--- src/rtl/sdram_port_arbiter.sv ---
// Three-port arbiter, auto-refresh scheduler and read-return router for the SDRAM core.
// Optional aging of ports 1/2 above port 0 is enabled with `define SDRAM_ARB_AGING_EN.
module sdram_port_arbiter #(
  parameter int ADDR_W       = 21,
  parameter int REF_INTERVAL = 780,
  parameter int TAG_DEPTH    = 4,
  parameter int AGE_LIMIT    = 64
) (
  input  logic                  CLK,
  input  logic                  RST,
  input  logic [2:0]            REQ,
  input  logic [2:0]            REQ_WE,
  input  logic [3*ADDR_W-1:0]   REQ_ADDR,
  input  logic [47:0]           REQ_WDATA,
  output logic [2:0]            ACK,
  output logic [2:0]            RVALID,
  output logic [15:0]           RDATA,
  output logic                  CMD_VALID,
  input  logic                  CMD_READY,
  output logic                  CMD_REF,
  output logic                  CMD_WE,
  output logic [ADDR_W-1:0]     CMD_ADDR,
  output logic [15:0]           CMD_WDATA,
  input  logic                  RD_VALID,
  input  logic [15:0]           RD_DATA,
  output logic                  ERR
);

  localparam int PTR_W = $clog2(TAG_DEPTH);
  localparam int REF_W = $clog2(REF_INTERVAL);

  if (TAG_DEPTH < 2 || (TAG_DEPTH & (TAG_DEPTH - 1)) != 0 || AGE_LIMIT < 1) begin : g_param_check
    $error("sdram_port_arbiter: TAG_DEPTH must be a power of two >= 2 and AGE_LIMIT >= 1");
  end

  typedef enum logic [1:0] {ARB, ISSUE, REF_ISSUE} state_t;

  state_t           state;
  logic [1:0]       win;
  logic             rr_last2;    // 1: port 2 was granted last, so port 1 is favoured next
  logic [1:0]       ref_pend;
  logic [REF_W-1:0] ref_timer;
  logic             ref_expire;
  logic             ref_done;
  logic [PTR_W-1:0] wr_ptr;
  logic [PTR_W-1:0] rd_ptr;
  logic [PTR_W:0]   tag_cnt;
  logic             tag_full;
  logic             tag_empty;
  logic             accept;
  logic             push;
  logic             pop;
  logic [2:0]       elig;
  logic [2:1]       aged;
  logic             sel_valid;
  logic [1:0]       sel_port;
  logic [1:0]       tag_mem [TAG_DEPTH];

  assign accept     = (state == ISSUE) && CMD_READY;
  assign ACK        = accept ? (3'b001 << win) : 3'b000;
  assign push       = accept && !CMD_WE;
  assign pop        = RD_VALID && !tag_empty;
  assign tag_full   = (tag_cnt == (PTR_W+1)'(TAG_DEPTH));
  assign tag_empty  = (tag_cnt == '0);
  assign elig       = REQ & (REQ_WE | {3{!tag_full}});
  assign ref_expire = (ref_timer == '0);
  assign ref_done   = (state == REF_ISSUE) && CMD_READY;

`ifdef SDRAM_ARB_AGING_EN
  localparam int AGE_W = $clog2(AGE_LIMIT + 1);
  logic [AGE_W-1:0] age [1:2];

  always_ff @(posedge CLK) begin
    if (RST) begin
      age[1] <= '0;
      age[2] <= '0;
    end else begin
      for (int i = 1; i <= 2; i++) begin
        if (!REQ[i] || ACK[i])
          age[i] <= '0;
        else if (age[i] != AGE_W'(AGE_LIMIT))
          age[i] <= age[i] + 1'b1;
      end
    end
  end

  assign aged[1] = elig[1] && (age[1] == AGE_W'(AGE_LIMIT));
  assign aged[2] = elig[2] && (age[2] == AGE_W'(AGE_LIMIT));
`else
  assign aged = 2'b00;
`endif

  // NOTE: every output of a combinational block gets a default first, so no path can infer a latch.
  always_comb begin
    sel_valid = 1'b0;
    sel_port  = 2'd0;
    if (aged[1] && aged[2]) begin
      sel_valid = 1'b1;
      sel_port  = rr_last2 ? 2'd1 : 2'd2;
    end else if (aged[1]) begin
      sel_valid = 1'b1;
      sel_port  = 2'd1;
    end else if (aged[2]) begin
      sel_valid = 1'b1;
      sel_port  = 2'd2;
    end else if (elig[0]) begin
      sel_valid = 1'b1;
      sel_port  = 2'd0;
    end else if (elig[1] && elig[2]) begin
      sel_valid = 1'b1;
      sel_port  = rr_last2 ? 2'd1 : 2'd2;
    end else if (elig[1]) begin
      sel_valid = 1'b1;
      sel_port  = 2'd1;
    end else if (elig[2]) begin
      sel_valid = 1'b1;
      sel_port  = 2'd2;
    end
  end

  // NOTE: clocked state uses non-blocking assignments so every register samples pre-edge values.
  always_ff @(posedge CLK) begin
    if (RST) begin
      state     <= ARB;
      win       <= 2'd0;
      rr_last2  <= 1'b1;
      CMD_VALID <= 1'b0;
      CMD_REF   <= 1'b0;
      CMD_WE    <= 1'b0;
      CMD_ADDR  <= '0;
      CMD_WDATA <= '0;
    end else begin
      case (state)
        ARB: begin
          if (ref_pend != 2'd0) begin
            state     <= REF_ISSUE;
            CMD_VALID <= 1'b1;
            CMD_REF   <= 1'b1;
            CMD_WE    <= 1'b0;
            CMD_ADDR  <= '0;
            CMD_WDATA <= '0;
          end else if (sel_valid) begin
            state     <= ISSUE;
            win       <= sel_port;
            CMD_VALID <= 1'b1;
            CMD_REF   <= 1'b0;
            CMD_WE    <= REQ_WE[sel_port];
            CMD_ADDR  <= REQ_ADDR[sel_port*ADDR_W +: ADDR_W];
            CMD_WDATA <= REQ_WDATA[sel_port*16 +: 16];
            if (sel_port != 2'd0)
              rr_last2 <= (sel_port == 2'd2);
          end
        end
        ISSUE, REF_ISSUE: begin
          if (CMD_READY) begin
            state     <= ARB;
            CMD_VALID <= 1'b0;
            CMD_REF   <= 1'b0;
          end
        end
        default: begin
          state     <= ARB;
          CMD_VALID <= 1'b0;
          CMD_REF   <= 1'b0;
        end
      endcase
    end
  end

  // Timer reloads on its own expiry, so refresh cadence does not drift with core back-pressure.
  always_ff @(posedge CLK) begin
    if (RST) begin
      ref_timer <= REF_W'(REF_INTERVAL - 1);
      ref_pend  <= 2'd0;
    end else begin
      ref_timer <= ref_expire ? REF_W'(REF_INTERVAL - 1) : ref_timer - 1'b1;
      case ({ref_expire, ref_done})
        2'b10:   if (ref_pend != 2'd2) ref_pend <= ref_pend + 1'b1;
        2'b01:   ref_pend <= ref_pend - 1'b1;
        default: ;
      endcase
    end
  end

  // NOTE: tag storage is not reset; the pointers and count alone define which entries are live.
  always_ff @(posedge CLK) begin
    if (push)
      tag_mem[wr_ptr] <= win;
  end

  always_ff @(posedge CLK) begin
    if (RST) begin
      wr_ptr  <= '0;
      rd_ptr  <= '0;
      tag_cnt <= '0;
      RVALID  <= 3'b000;
      RDATA   <= '0;
      ERR     <= 1'b0;
    end else begin
      if (push) wr_ptr <= wr_ptr + 1'b1;
      if (pop)  rd_ptr <= rd_ptr + 1'b1;
      case ({push, pop})
        2'b10:   tag_cnt <= tag_cnt + 1'b1;
        2'b01:   tag_cnt <= tag_cnt - 1'b1;
        default: ;
      endcase
      RVALID <= pop ? (3'b001 << tag_mem[rd_ptr]) : 3'b000;
      if (pop) RDATA <= RD_DATA;
      if (RD_VALID && tag_empty) ERR <= 1'b1;
    end
  end

endmodule

--- config.mk ---
export PLATFORM = asap7
export DESIGN_NAME = sdram_port_arbiter
export DESIGN_NICKNAME = d
export VERILOG_FILES = /design/src/rtl/sdram_port_arbiter.sv
export SDC_FILE = /design/constraint.sdc
export NUM_CORES = 1
export LEC_CHECK = 0
export BUFFER_PORTS_ARGS = -buffer_cell BUFx4_ASAP7_75t_R
export CORE_UTILIZATION = 46
export CORNER = WC
export DETAILED_ROUTE_END_ITERATION = 10
export GPL_ROUTABILITY_DRIVEN = 0
export PLACE_DENSITY_LB_ADDON = 0.08
export SYNTH_ARGS = -nofsm -noshare
export SYNTH_HDL_FRONTEND = slang
export SYNTH_SLANG_ARGS = --single-unit
--- constraint.sdc ---
# times in ps, capacitances in fF
create_clock -name CLK -period 395 [get_ports CLK]
set_input_delay 0 -clock CLK [delete_from_list [all_inputs] [get_ports CLK]]
set_output_delay 0 -clock CLK [all_outputs]
set_load 2 [all_outputs]
# Word level (Yosys, flattened, before mapping)
# Memories as Yosys holds them, arrays and structs flattened. A register that Yosys moved wholly into a read port is not among the register bits.
# Index checks and enable logic that the tools add are counted.
# classes
addsub	7
mul	1
order_cmp	1
n_eq_ne	12
shift	4
n_mux	36
n_bitwise	4
reduce_logical	25
# op_table
operator	n
63-bit by 8-bit indexed part select with 21-bit output	1
48-bit by 7-bit indexed part select with 16-bit output	1
21-bit two-way mux	2
16-bit two-way mux	2
2-bit two-way mux	11
1-bit two-way mux	14
10-bit logical NOT	1
2-bit nonzero test	5
10-bit by 1-bit subtractor with 10-bit output (second input constant)	1
2-bit == test (second input constant)	4
2-bit one-hot mux with 2 select lines	2
2-bit by 5-bit multiplier with 7-bit output (second input constant)	1
2-bit by 1-bit adder with 2-bit output (second input constant)	3
2-bit by 1-bit == test with 1-bit output (second input constant)	3
1-bit logical AND	6
2-bit != test (second input constant)	3
3-bit one-hot mux with 2 select lines	1
2-bit AND reduction	3
2-bit OR reduction	3
1-bit by 2-bit left shift with 3-bit output (first input constant)	2
1-bit one-hot mux with 2 select lines	2
4-bit AND reduction	1
3-bit by 1-bit adder with 3-bit output (second input constant)	1
3-bit bitwise AND	1
13 further kinds	16
# totals
regBits	84
mem_bits_rw	8
input_bits	137
output_inout_bits	63
wordCells	107
memories	1
# mem_list
name	words	width	read_ports	rd_clocked_by_memory_dff	wr	line_no	rtl
tag_mem	4	2	1	1	1	57	logic [1:0] tag_mem [TAG_DEPTH];

# Longest topological paths before layout
# Gate-level depths: netlist of run 1.
# depth
depth_word	12
ltp_mapped	7
mapped_depth_nobuf	5

# Worst setup path before layout of run 1
# OpenSTA, ideal clock, no wires.
# synth_timing
path_type	register -> register
start	register tag_cnt[0]
end	register CMD_ADDR[10]
setup_time_ps	28.9
arrival_time_ps	402.6
required_ps	366.1
path_slack_ps	-36.5
stages_incl_launch_ff	8
n_path_buf	2
period_less_slack_ps	431.5
path_cell_list	DFFHQNx1 -> NAND2x2 -> OAI21x1 -> AND5x1 -> OA21x2 -> BUFx12f -> BUFx12f -> AO222x2
# synth_via
elab_chain_cells	12
word_cells_on_any_way	19
cone_classes	1 x mul; 1 x eq/ne; 1 x shift; 10 x mux; 2 x bitwise; 4 x reduce/logical
# synth_rtl
element	line_no	rtl
from (decl)	47	logic [PTR_W:0] tag_cnt;
from (signal assigned)	203	2'b10: tag_cnt <= tag_cnt + 1'b1;
from (signal assigned)	204	2'b01: tag_cnt <= tag_cnt - 1'b1;
3-bit == test *	63	assign tag_full = (tag_cnt == (PTR_W+1)'(TAG_DEPTH));
1-bit logical NOT *	65	assign elig = REQ & (REQ_WE | {3{!tag_full}});
3-bit OR *	65	
3-bit bitwise AND *	65	
2-bit two-way mux	115	end else if (elig[2]) begin
2-bit two-way mux	112	end else if (elig[1]) begin
2-bit two-way mux	109	end else if (elig[1] && elig[2]) begin
2-bit two-way mux	106	end else if (elig[0]) begin
2-bit by 5-bit multiplier with 7-bit output	148	CMD_ADDR <= REQ_ADDR[sel_port*ADDR_W +: ADDR_W];
63-bit by 8-bit indexed part select with 21-bit output	148	
21-bit two-way mux	142	end else if (sel_valid) begin
21-bit two-way mux	135	if (ref_pend != 2'd0) begin
to (signal assigned)	148	
to (decl)	22	output logic [ADDR_W-1:0] CMD_ADDR,
# Mark *: on every way between the ends. The rest lies on a longest branch, timed or not. The select of a mux whose other input is x is not followed.
# A chain may end at the register's enable or synchronous reset.

# Final worst setup path of run 1
# layout_timing
start	register tag_cnt[2]
end	register CMD_ADDR[8]
# The elaborated chain is that of the path after synthesis.

==> run summary, run 1 <==
register area share after synthesis - 0.396
dpl cells - 794
placed wire-length estimate - 1.32 mm
simple-gate portion of the synthesized area - 0.201
unrepaired setup endpoints after global routing - yes
Data required, critical path - 471 ps
CORE AREA - 144 µm²
Post-DP Area - 90.1 µm²
period utilization - 1.04
Async SR Flop Fraction - 0
Pleak - 1500 nW
Cell Area, Synth - 68.6 µm²
clk_skew - 6.93 ps
Multi-input gate area - 33.4 µm²
critical path arrival - 485 ps
DP Worst Slack - -11.2 ps
worst vdd ir - 2720 µV
slew margin rel. - 0.632
MaxCap Viol Count - 0
vias in the first global route - 6277
Synth Warn # - 1
Critical Path Sink - CMD_ADDR[8]
layout cell share with drive strength beyond 1 - 0.616
worst reg2reg setup slack - -14 ps
Final Power - 0.000856 W
fillers - 683
Final Hold Slack - 5.33 ps
FF+latch count, synth - 93
Syn Inst Count - 525
Cell variety after synth - 31
capture point of the worst reg-to-reg path - CMD_ADDR[8]
die area - 202 µm²
worst setup path start - tag_cnt[2]
CTS H-tree depth - 3
ANT nets after route - 0
status - complete, but fails checks
Final Hold Fails - 0
FF/Latch Area - 27.1 µm²
Primary FF master, synth - DFFHQNx1
wire per inst - 1.98 µm
# rows - 44
die height - 14.2 µm
DR iter-0 viols - 160
Syn Nets - 662
Layout area overhead - 59.1%
router iterations before antenna repair - 5
largest net degree at the start of global routing - 34
final setup violation count - 38
Max Root-Sink Buffers - 2
first-pass GRT wire length - 2.90 mm
Compound-Gate Fraction of Synth Area - 0.256
Worst-path clk slew - 44 ps
CTS root buffer - BUFx4
power density cells - 7850 mW/mm²
commonest non-fill, non-tap cell in the layout - BUFx2
commonest cells after routing, fill and taps aside - 220 x BUFx2, 208 x BUFx4, 93 x DFFHQNx1
worst skew pair latency - 97 ps
worst reg2reg path startpoint - tag_cnt[2]
Chip Width - 14.2 µm
type of the worst min-delay path - in2reg
Initial Util - 0.475
failing checks - setup timing
Worst-Margin Slew - 118 ps
cts bufs inserted - 9
critical path type - reg2reg
Startpoint Class - register
final slew viol count - 0
CP Max Fanout - 8
Syn Area/Cell - 0.131 µm²
I/O pin cnt - 200
Sink Count - 93
Adder-Cell Fraction of Synth Area - 0
GRT Total Usage - 0.113
Avg Vias per Cell - 6.61
Critical Path End Type - register
vias post-DR - 6743
GRT overflow - 0
WL final - 2.02 mm
Inserted Diodes - 0
Fmax achieved - 2440 MHz
final net count - 1064
CTS tree - done
# DRC - 0
largest family of logic cells by synthesized area - compound AO/OA/AOI/OAI gates
IO Port Bufs - 199
Reg2Reg Depth - 6
Non-Filler Instances - 1020
design area - 109 µm²
post-layout min period - 409 ps
Final Worst Setup Slack - -14.3 ps
XOR/XNOR Fraction of Synth Area - 0.0257
layout make-up:
| type | instances | area share |
|---|---|---|
| multi-input cells | 299 | 0.306 |
| flip-flops and latches | 93 | 0.249 |
| inverters | 77 | 0.0310 |
| clock buffers | 12 | 0.0140 |
| repair buffers | 447 | 0.371 |
| well taps | 88 | 0.0235 |
| clock inverters | 4 | 0.00575 |
layer usage:
| metal | vias to the layer above | GRT usage | wire length [µm] | share of wire |
|---|---|---|---|---|
| M1 | 2666 | - | - | - |
| M2 | 3428 | 0.241 | 676 | 0.33 |
| M3 | 513 | 0.227 | 981 | 0.49 |
| M4 | 136 | 0.0317 | 216 | 0.11 |
| M5 | 0 | 0.0487 | 146 | 0.072 |
| M6 | 0 | 0 | 0 | 0 |
| M7 | - | 0 | 0 | 0 |
worst min path at each step:
stage                        from             to  cells after the start  slack (ps)
floorplan               CMD_READY       state[0]                      2          18
global placement              RST      CMD_VALID                      2          49
detailed placement            RST      CMD_VALID                      2          48
CTS                 REQ_WDATA[27]  CMD_WDATA[11]                      4          -2
global route        REQ_WDATA[20]   CMD_WDATA[4]                      4         0.6
finish              REQ_WDATA[20]   CMD_WDATA[4]                      4           5
power breakdown:
| group | internal [W] | total [W] | switching (W) | leakage, nW |
|---|---|---|---|---|
| clock network | 0.0000627 | 0.000141 | 0.0000788 | 34.8 |
| registers | 0.000303 | 0.000331 | 0.0000283 | 259 |
| logic | 0.000222 | 0.000383 | 0.000160 | 1210 |
sequential cells by signal, indices dropped and copies added, names as in the netlist, 3 cells and up, named ones only:
name	flops
CMD_ADDR	21
CMD_WDATA	16
RDATA	16
RVALID	3
ref_timer	10
tag_cnt	3
tag_mem	8
repair_timing:
item                                    in CTS  in global routing
cloned                                       0                  5
hold buffers                               163                 33
endpoints found under the setup margin      38                 57
pin swaps                                    1                  4
gates resized for setup                      2                 24
hold endpoints to repair                    72                 33
setup buffers                                0                  9
per-stage QoR:
step	utilization	setup TNS, ps
3_5_place_dp	0.625	-342
5_1_grt	0.755	-899
4_1_cts	0.722	-417
2_1_floorplan	-	-1062
6_report	0.755	-384
3_3_place_gp	0.625	-200
worst max-delay path: stages, from the launching register on:
cell and delay, ps:
DFFHQNx1 96, OR2x2 47, OAI21x1 32, AND5x1 72, OA21x2 52, BUFx3 44, AO221x1 45
kinds of logic (layout without fill, tap and decap cells):
group / after synthesis / after routing
AO/OA/AOI/OAI: 143 / 143
XOR/XNOR: 11 / 11
AND/OR/NAND/NOR: 145 / 145
buffers and inverters: 133 / 540
flip-flops: 93 / 93
cell usage after synthesis, types with 3 or more instances:
cell / count / area, µm²
DFFHQNx1: 93 / 27.1
INVx1: 77 / 3.37
BUFx2: 47 / 3.43
AO21x1: 45 / 3.94
AND4x1: 39 / 3.98
AO222x2: 34 / 5.95
NAND2x1: 34 / 2.97
OA211x2: 24 / 2.80
OA21x2: 16 / 1.63
AND3x1: 15 / 1.31
OR3x1: 15 / 1.31
NOR2x1: 13 / 1.14
AOI21x1: 11 / 1.28
AND2x2: 9 / 0.787
OR2x2: 8 / 0.700
XNOR2x2: 8 / 1.28
AND5x1: 6 / 0.700
OAI21x1: 6 / 0.700
BUFx12f: 4 / 1.05
BUFx3: 4 / 0.350
AO221x1: 3 / 0.437
OR4x1: 3 / 0.306
XOR2x2: 3 / 0.481
(Power assumes the default switching activity.)
==> inputs of run 2 (changes only) <==
--- a/config.mk
+++ b/config.mk
@@ -5,10 +5,10 @@
 export SDC_FILE = /design/constraint.sdc
 export NUM_CORES = 1
 export LEC_CHECK = 0
-export BUFFER_PORTS_ARGS = -buffer_cell BUFx4_ASAP7_75t_R
-export CORE_UTILIZATION = 46
+export CORE_UTILIZATION = 45
 export CORNER = WC
 export DETAILED_ROUTE_END_ITERATION = 10
+export DONT_BUFFER_PORTS = 1
 export GPL_ROUTABILITY_DRIVEN = 0
 export PLACE_DENSITY_LB_ADDON = 0.08
 export SYNTH_ARGS = -nofsm -noshare
==> run summary, run 2 (same netlist as run 1, synthesis figures left out) <==
# DRC - 0
# rows - 45
Avg Vias per Cell - 6.99
first-pass GRT wire length - 2.66 mm
I/O pin cnt - 200
Worst path depth - 7
dpl cells - 601
Final Hold Fails - 38
layout cell share with drive strength beyond 1 - 0.557
commonest non-fill, non-tap cell in the layout - BUFx2
DR iter-0 viols - 180
Inserted Diodes - 0
die area - 206 µm²
Biggest register - CMD_ADDR
WL final - 1.98 mm
Final Hold Slack - -29.0 ps
die height - 14.3 µm
ANT nets after route - 0
Chip Width - 14.3 µm
largest net degree at the start of global routing - 38
IO Port Bufs - 0
DP Worst Slack - -21.6 ps
CTS tree - done
Post-DP Area - 70.3 µm²
Layout Utilization - 0.624
Startpoint Class - register
slew margin rel. - 0.539
Non-Filler Instances - 901
worst reg2reg setup slack - -18 ps
router iterations before antenna repair - 4
Layout area overhead - 36.2%
crit-path leading delay family - compound AO/OA/AOI/OAI gates
Critical Path Sink - CMD_WDATA[11]
CTS root buffer - BUFx4
wire length on M2 - 681 µm
period utilization - 1.05
final slew viol count - 0
final net count - 944
failing checks - hold timing, setup timing
max reg flops - 21
power density cells - 8200 mW/mm²
slowest CP cell - DFFHQNx1
CTS H-tree depth - 3
largest registers - CMD_ADDR (21), CMD_WDATA (16), RDATA (16)
CP Max Fanout - 37
Max Root-Sink Buffers - 2
commonest cells after routing, fill and taps aside - 305 x BUFx2, 93 x DFFHQNx1, 76 x INVx1
GRT overflow - 0
capture point of the worst reg-to-reg path - CMD_WDATA[11]
MaxCap Viol Count - 0
post-layout min period - 413 ps
worst vdd ir - 2520 µV
status - complete, but fails checks
Sink Count - 93
routed wl M4 - 238 µm
Final Worst Setup Slack - -17.8 ps
Cell Chain, Critical Path - NAND2x2 -> BUFx3 -> OAI21x1 -> BUFx10 -> AND4x1 -> AO21x1 -> AO222x2
design area - 93.4 µm²
clk_skew - 6.32 ps
CORE AREA - 150 µm²
Data required, critical path - 486 ps
worst reg2reg path startpoint - tag_cnt[1]
Fmax achieved - 2420 MHz
vias post-DR - 6297
Worst-path clk slew - 41 ps
cts bufs inserted - 9
type of the worst min-delay path - in2reg
worst setup path start - tag_cnt[1]
Worst-Margin Slew - 147 ps
M3 WL - 914 µm
Critical Path End Type - register
final setup violation count - 37
unrepaired setup endpoints after global routing - yes
Buffers & Inverters on Critical Path - 2
placed wire-length estimate - 1.20 mm
Pleak - 1140 nW
critical path type - reg2reg
GRT Total Usage - 0.100
Critical Path Max Stage Delay - 98 ps
Reg2Reg Depth - 7
vias in the first global route - 5240
critical path arrival - 504 ps
worst skew pair latency - 95 ps
wire per inst - 2.20 µm
Initial Util - 0.458
run 2: area by class of cell:
class | instances | area (µm²)
sequential | 93 | 27.1
tap | 90 | 2.62
clock inverter | 2 | 0.175
multi-input combinational | 299 | 33.3
clock buffer | 13 | 1.47
fill | 684 | 56.2
timing repair buffer | 327 | 25.3
inverter | 77 | 3.38
run 2: what timing repair did:
action,in CTS,in global routing
endpoints found under the hold margin,84,55
gates resized for setup,8,10
endpoints found under the setup margin,37,60
pin swaps,2,13
hold buffers,126,151
cloned,3,1
setup buffers,3,1
run 2: power by group:
part	internal [W]	leakage (nW)	switching, W
sequential	0.000303	259	0.0000290
clock	0.0000534	27.6	0.0000726
combinational	0.000158	853	0.000150
run 2: worst min path at each step:
| stage | from | to | slack, ps | depth (start not counted) |
|---|---|---|---|---|
| after floorplan | CMD_READY | state[0] | 18 | 2 |
| after global routing | REQ_WDATA[4] | CMD_WDATA[4] | -35 | 3 |
| after CTS | REQ_WDATA[4] | CMD_WDATA[4] | -56 | 2 |
| after detailed placement | RST | state[0] | -6 | 1 |
| after global placement | RST | state[0] | -6 | 1 |
| final | REQ_ADDR[25] | CMD_ADDR[4] | -29 | 3 |
run 2: tightest hold or removal path: cells and delay by family:
kind / cells / cell delay (ps)
AO/OA/AOI/OAI: 2 / 70
AND/OR/NAND/NOR: 1 / 20
run 2: layer usage:
layer | track usage | share of wire | vias to the layer above
M2 | 0.218 | 0.34 | 3206
M3 | 0.181 | 0.46 | 538
M4 | 0.0415 | 0.12 | 127
M6 | 0 | 0 | 0
M7 | 0 | 0 | -
M1 | - | - | 2426
M5 | 0.0555 | 0.075 | 0
run 2: metrics by stage:
stage	setup TNS (ps)	total power [W]
final	-465	0.000766
after global routing	-787	0.000789
after CTS	-376	0.000736
after detailed placement	-682	0.000593
after global placement	-293	0.000591
after floorplan	-1062	0.000578
==> inputs of run 3 (changes only) <==
--- a/config.mk
+++ b/config.mk
@@ -5,7 +5,8 @@
 export SDC_FILE = /design/constraint.sdc
 export NUM_CORES = 1
 export LEC_CHECK = 0
-export CORE_UTILIZATION = 45
+export ABC_AREA = 1
+export CORE_UTILIZATION = 25
 export CORNER = WC
 export DETAILED_ROUTE_END_ITERATION = 10
 export DONT_BUFFER_PORTS = 1
==> run summary, run 3 <==
Worst-Margin Slew - 155 ps
fillers - 1521
final net count - 975
type of the worst min-delay path - in2reg
IO Port Bufs - 0
Worst-path clk slew - 45 ps
Async SR Flop Fraction - 0
Max Root-Sink Buffers - 2
WL final - 2.14 mm
GRT overflow - 0
GRT Total Usage - 0.0657
die area - 403 µm²
Initial Util - 0.254
Chip Width - 20.1 µm
placed wire-length estimate - 1.58 mm
Fmax achieved - 2270 MHz
Synth Warn # - 1
CTS tree - done
Syn Area/Cell - 0.120 µm²
vias post-DR - 6238
Data required, critical path - 468 ps
MaxCap Viol Count - 0
ANT nets after route - 0
commonest cells after routing, fill and taps aside - 129 x BUFx2, 110 x INVx1, 107 x AOI21x1
M3 WL - 951 µm
unrepaired setup endpoints after global routing - yes
max reg flops - 21
CTS H-tree depth - 3
period utilization - 1.12
CP Max Fanout - 10
critical path type - reg2reg
final setup violation count - 67
synth cell count leaders - 114 x INVx1, 107 x AOI21x1, 93 x DFFHQNx1
# DRC - 0
Pleak - 1250 nW
worst skew pair latency - 99 ps
Layout area overhead - 26.5%
Inserted Diodes - 0
die height - 20.1 µm
routed wl M4 - 203 µm
cts bufs inserted - 9
min-delay src - RST
Syn Nets - 815
worst reg2reg path startpoint - tag_cnt[1]
Final Worst Setup Slack - -46.2 ps
Avg Vias per Cell - 6.40
most numerous cell in the Yosys netlist - INVx1
Sink Count - 93
vias in the first global route - 6229
largest net degree at the start of global routing - 51
Yosys top cell by area - DFFHQNx1
largest registers - CMD_ADDR (21), CMD_WDATA (16), RDATA (16)
DP Worst Slack - -51.0 ps
Primary FF master, synth - DFFHQNx1
Yosys top cell area share - 0.332
DR iter-0 viols - 47
Cell Area, Synth - 81.6 µm²
Startpoint Class - register
FF+latch count, synth - 93
wire length on M2 - 850 µm
top post-synthesis cells by area - DFFHQNx1 33%, AOI21x1 15%, OAI21x1 9.0%, NAND2x1 8.8%, INVx1 6.1%
clk_skew - 7.80 ps
layout cell share with drive strength beyond 1 - 0.344
Critical Path End Type - register
Final Hold Slack - -88.1 ps
Biggest register - CMD_ADDR
CTS root buffer - BUFx4
router iterations before antenna repair - 4
Final Hold Fails - 50
wire per inst - 2.20 µm
status - complete, but fails checks
Final Power - 0.000780 W
final slew viol count - 0
Layout Utilization - 0.321
# rows - 66
Cell variety after synth - 29
post-layout min period - 441 ps
worst setup path start - tag_cnt[1]
commonest non-fill, non-tap cell in the layout - BUFx2
register area share after synthesis - 0.332
slew margin rel. - 0.516
Syn Inst Count - 678
first-pass GRT wire length - 3.31 mm
failing checks - hold timing, setup timing
power density cells - 7560 mW/mm²
CORE AREA - 321 µm²
Post-DP Area - 89.3 µm²
I/O pin cnt - 200
worst vdd ir - 2330 µV
design area - 103 µm²
critical path arrival - 514 ps
run 3: cell types whose count changed after synthesis, sizes merged, moves of 23 or more:
cell / delta
AOI21: +96
OAI21: +57
NAND2: +52
INV: +41
AND4: -38
AO222: -34
OA21: +32
AO21: -29
OA211: -24
BUF: -23
NAND3: +23
run 3: final cells by class:
| cell class | instances | area (µm²) | share of cell area |
|---|---|---|---|
| Timing Repair Buffer | 180 | 16.7 | 0.162 |
| Inverter | 118 | 5.51 | 0.0534 |
| Tap cell | 132 | 3.85 | 0.0373 |
| Multi-Input combinational cell | 434 | 47.4 | 0.459 |
| Sequential cell | 93 | 27.1 | 0.263 |
| Clock inverter | 2 | 0.175 | 0.00170 |
| Clock buffer | 14 | 2.27 | 0.0220 |
| Timing Repair inverter | 2 | 0.233 | 0.00226 |
run 3: path summary, 6_finish.rpt:
kind | slack (ps) | cells after the start | end
setup / recovery | -46 | 10 | CMD_WDATA[3]
hold / removal | -88 | 1 | CMD_WE
setup reg to reg | -46 | 10 | CMD_WDATA[3]
hold reg to reg | 98 | 2 | tag_mem[3][0]
run 3: critical path, cell delays in order (launching register included):
cell      delay (ps)
DFFHQNx1          89
BUFx3             38
NAND2x2           20
NOR2x2            26
AOI21x1           42
NOR2x1            36
AO21x2            53
BUFx6f            43
INVx11            22
OAI21x1           23
AOI21x1           19
run 3: stage by stage:
step / setup TNS (ps) / instances
after detailed placement: -2022 / 843
final: -1847 / 975
after global placement: -1617 / 843
after global routing: -2923 / 975
after CTS: -1883 / 969
after floorplan: -2617 / 678
run 3: report_power, final:
part | switching [W] | internal (W)
registers | 0.0000192 | 0.000279
logic | 0.000168 | 0.000141
clock network | 0.0000798 | 0.0000925
total | 0.000267 | 0.000512
run 3: repair_timing:
action / CTS / global route
hold endpoints to repair: 82 / 52
resized for setup: 54 / 18
endpoints found under the setup margin: 64 / 82
hold buffers: 91 / 2
setup buffers: 14 / 8
pin swaps: 13 / 12
gates cloned: 6 / 0
run 3: kinds of logic (layout without fill, tap and decap cells):
kind of cell | count (synthesis) | count (layout) | share of synthesized area
simple gates | 194 | 194 | 0.237
xor+xnor | 2 | 2 | 0.00393
compound gates | 238 | 238 | 0.328
buf+inv | 151 | 316 | 0.0981
flops | 93 | 93 | 0.332
run 3: layer usage:
| layer | vias to the layer above | track usage | part of all wire |
|---|---|---|---|
| M4 | 117 | 0.0339 | 0.095 |
| M5 | 0 | 0.0300 | 0.064 |
| M6 | 0 | 0 | 0 |
| M2 | 3306 | 0.138 | 0.40 |
| M7 | - | 0 | 0 |
| M3 | 298 | 0.121 | 0.44 |
| M1 | 2517 | - | - |
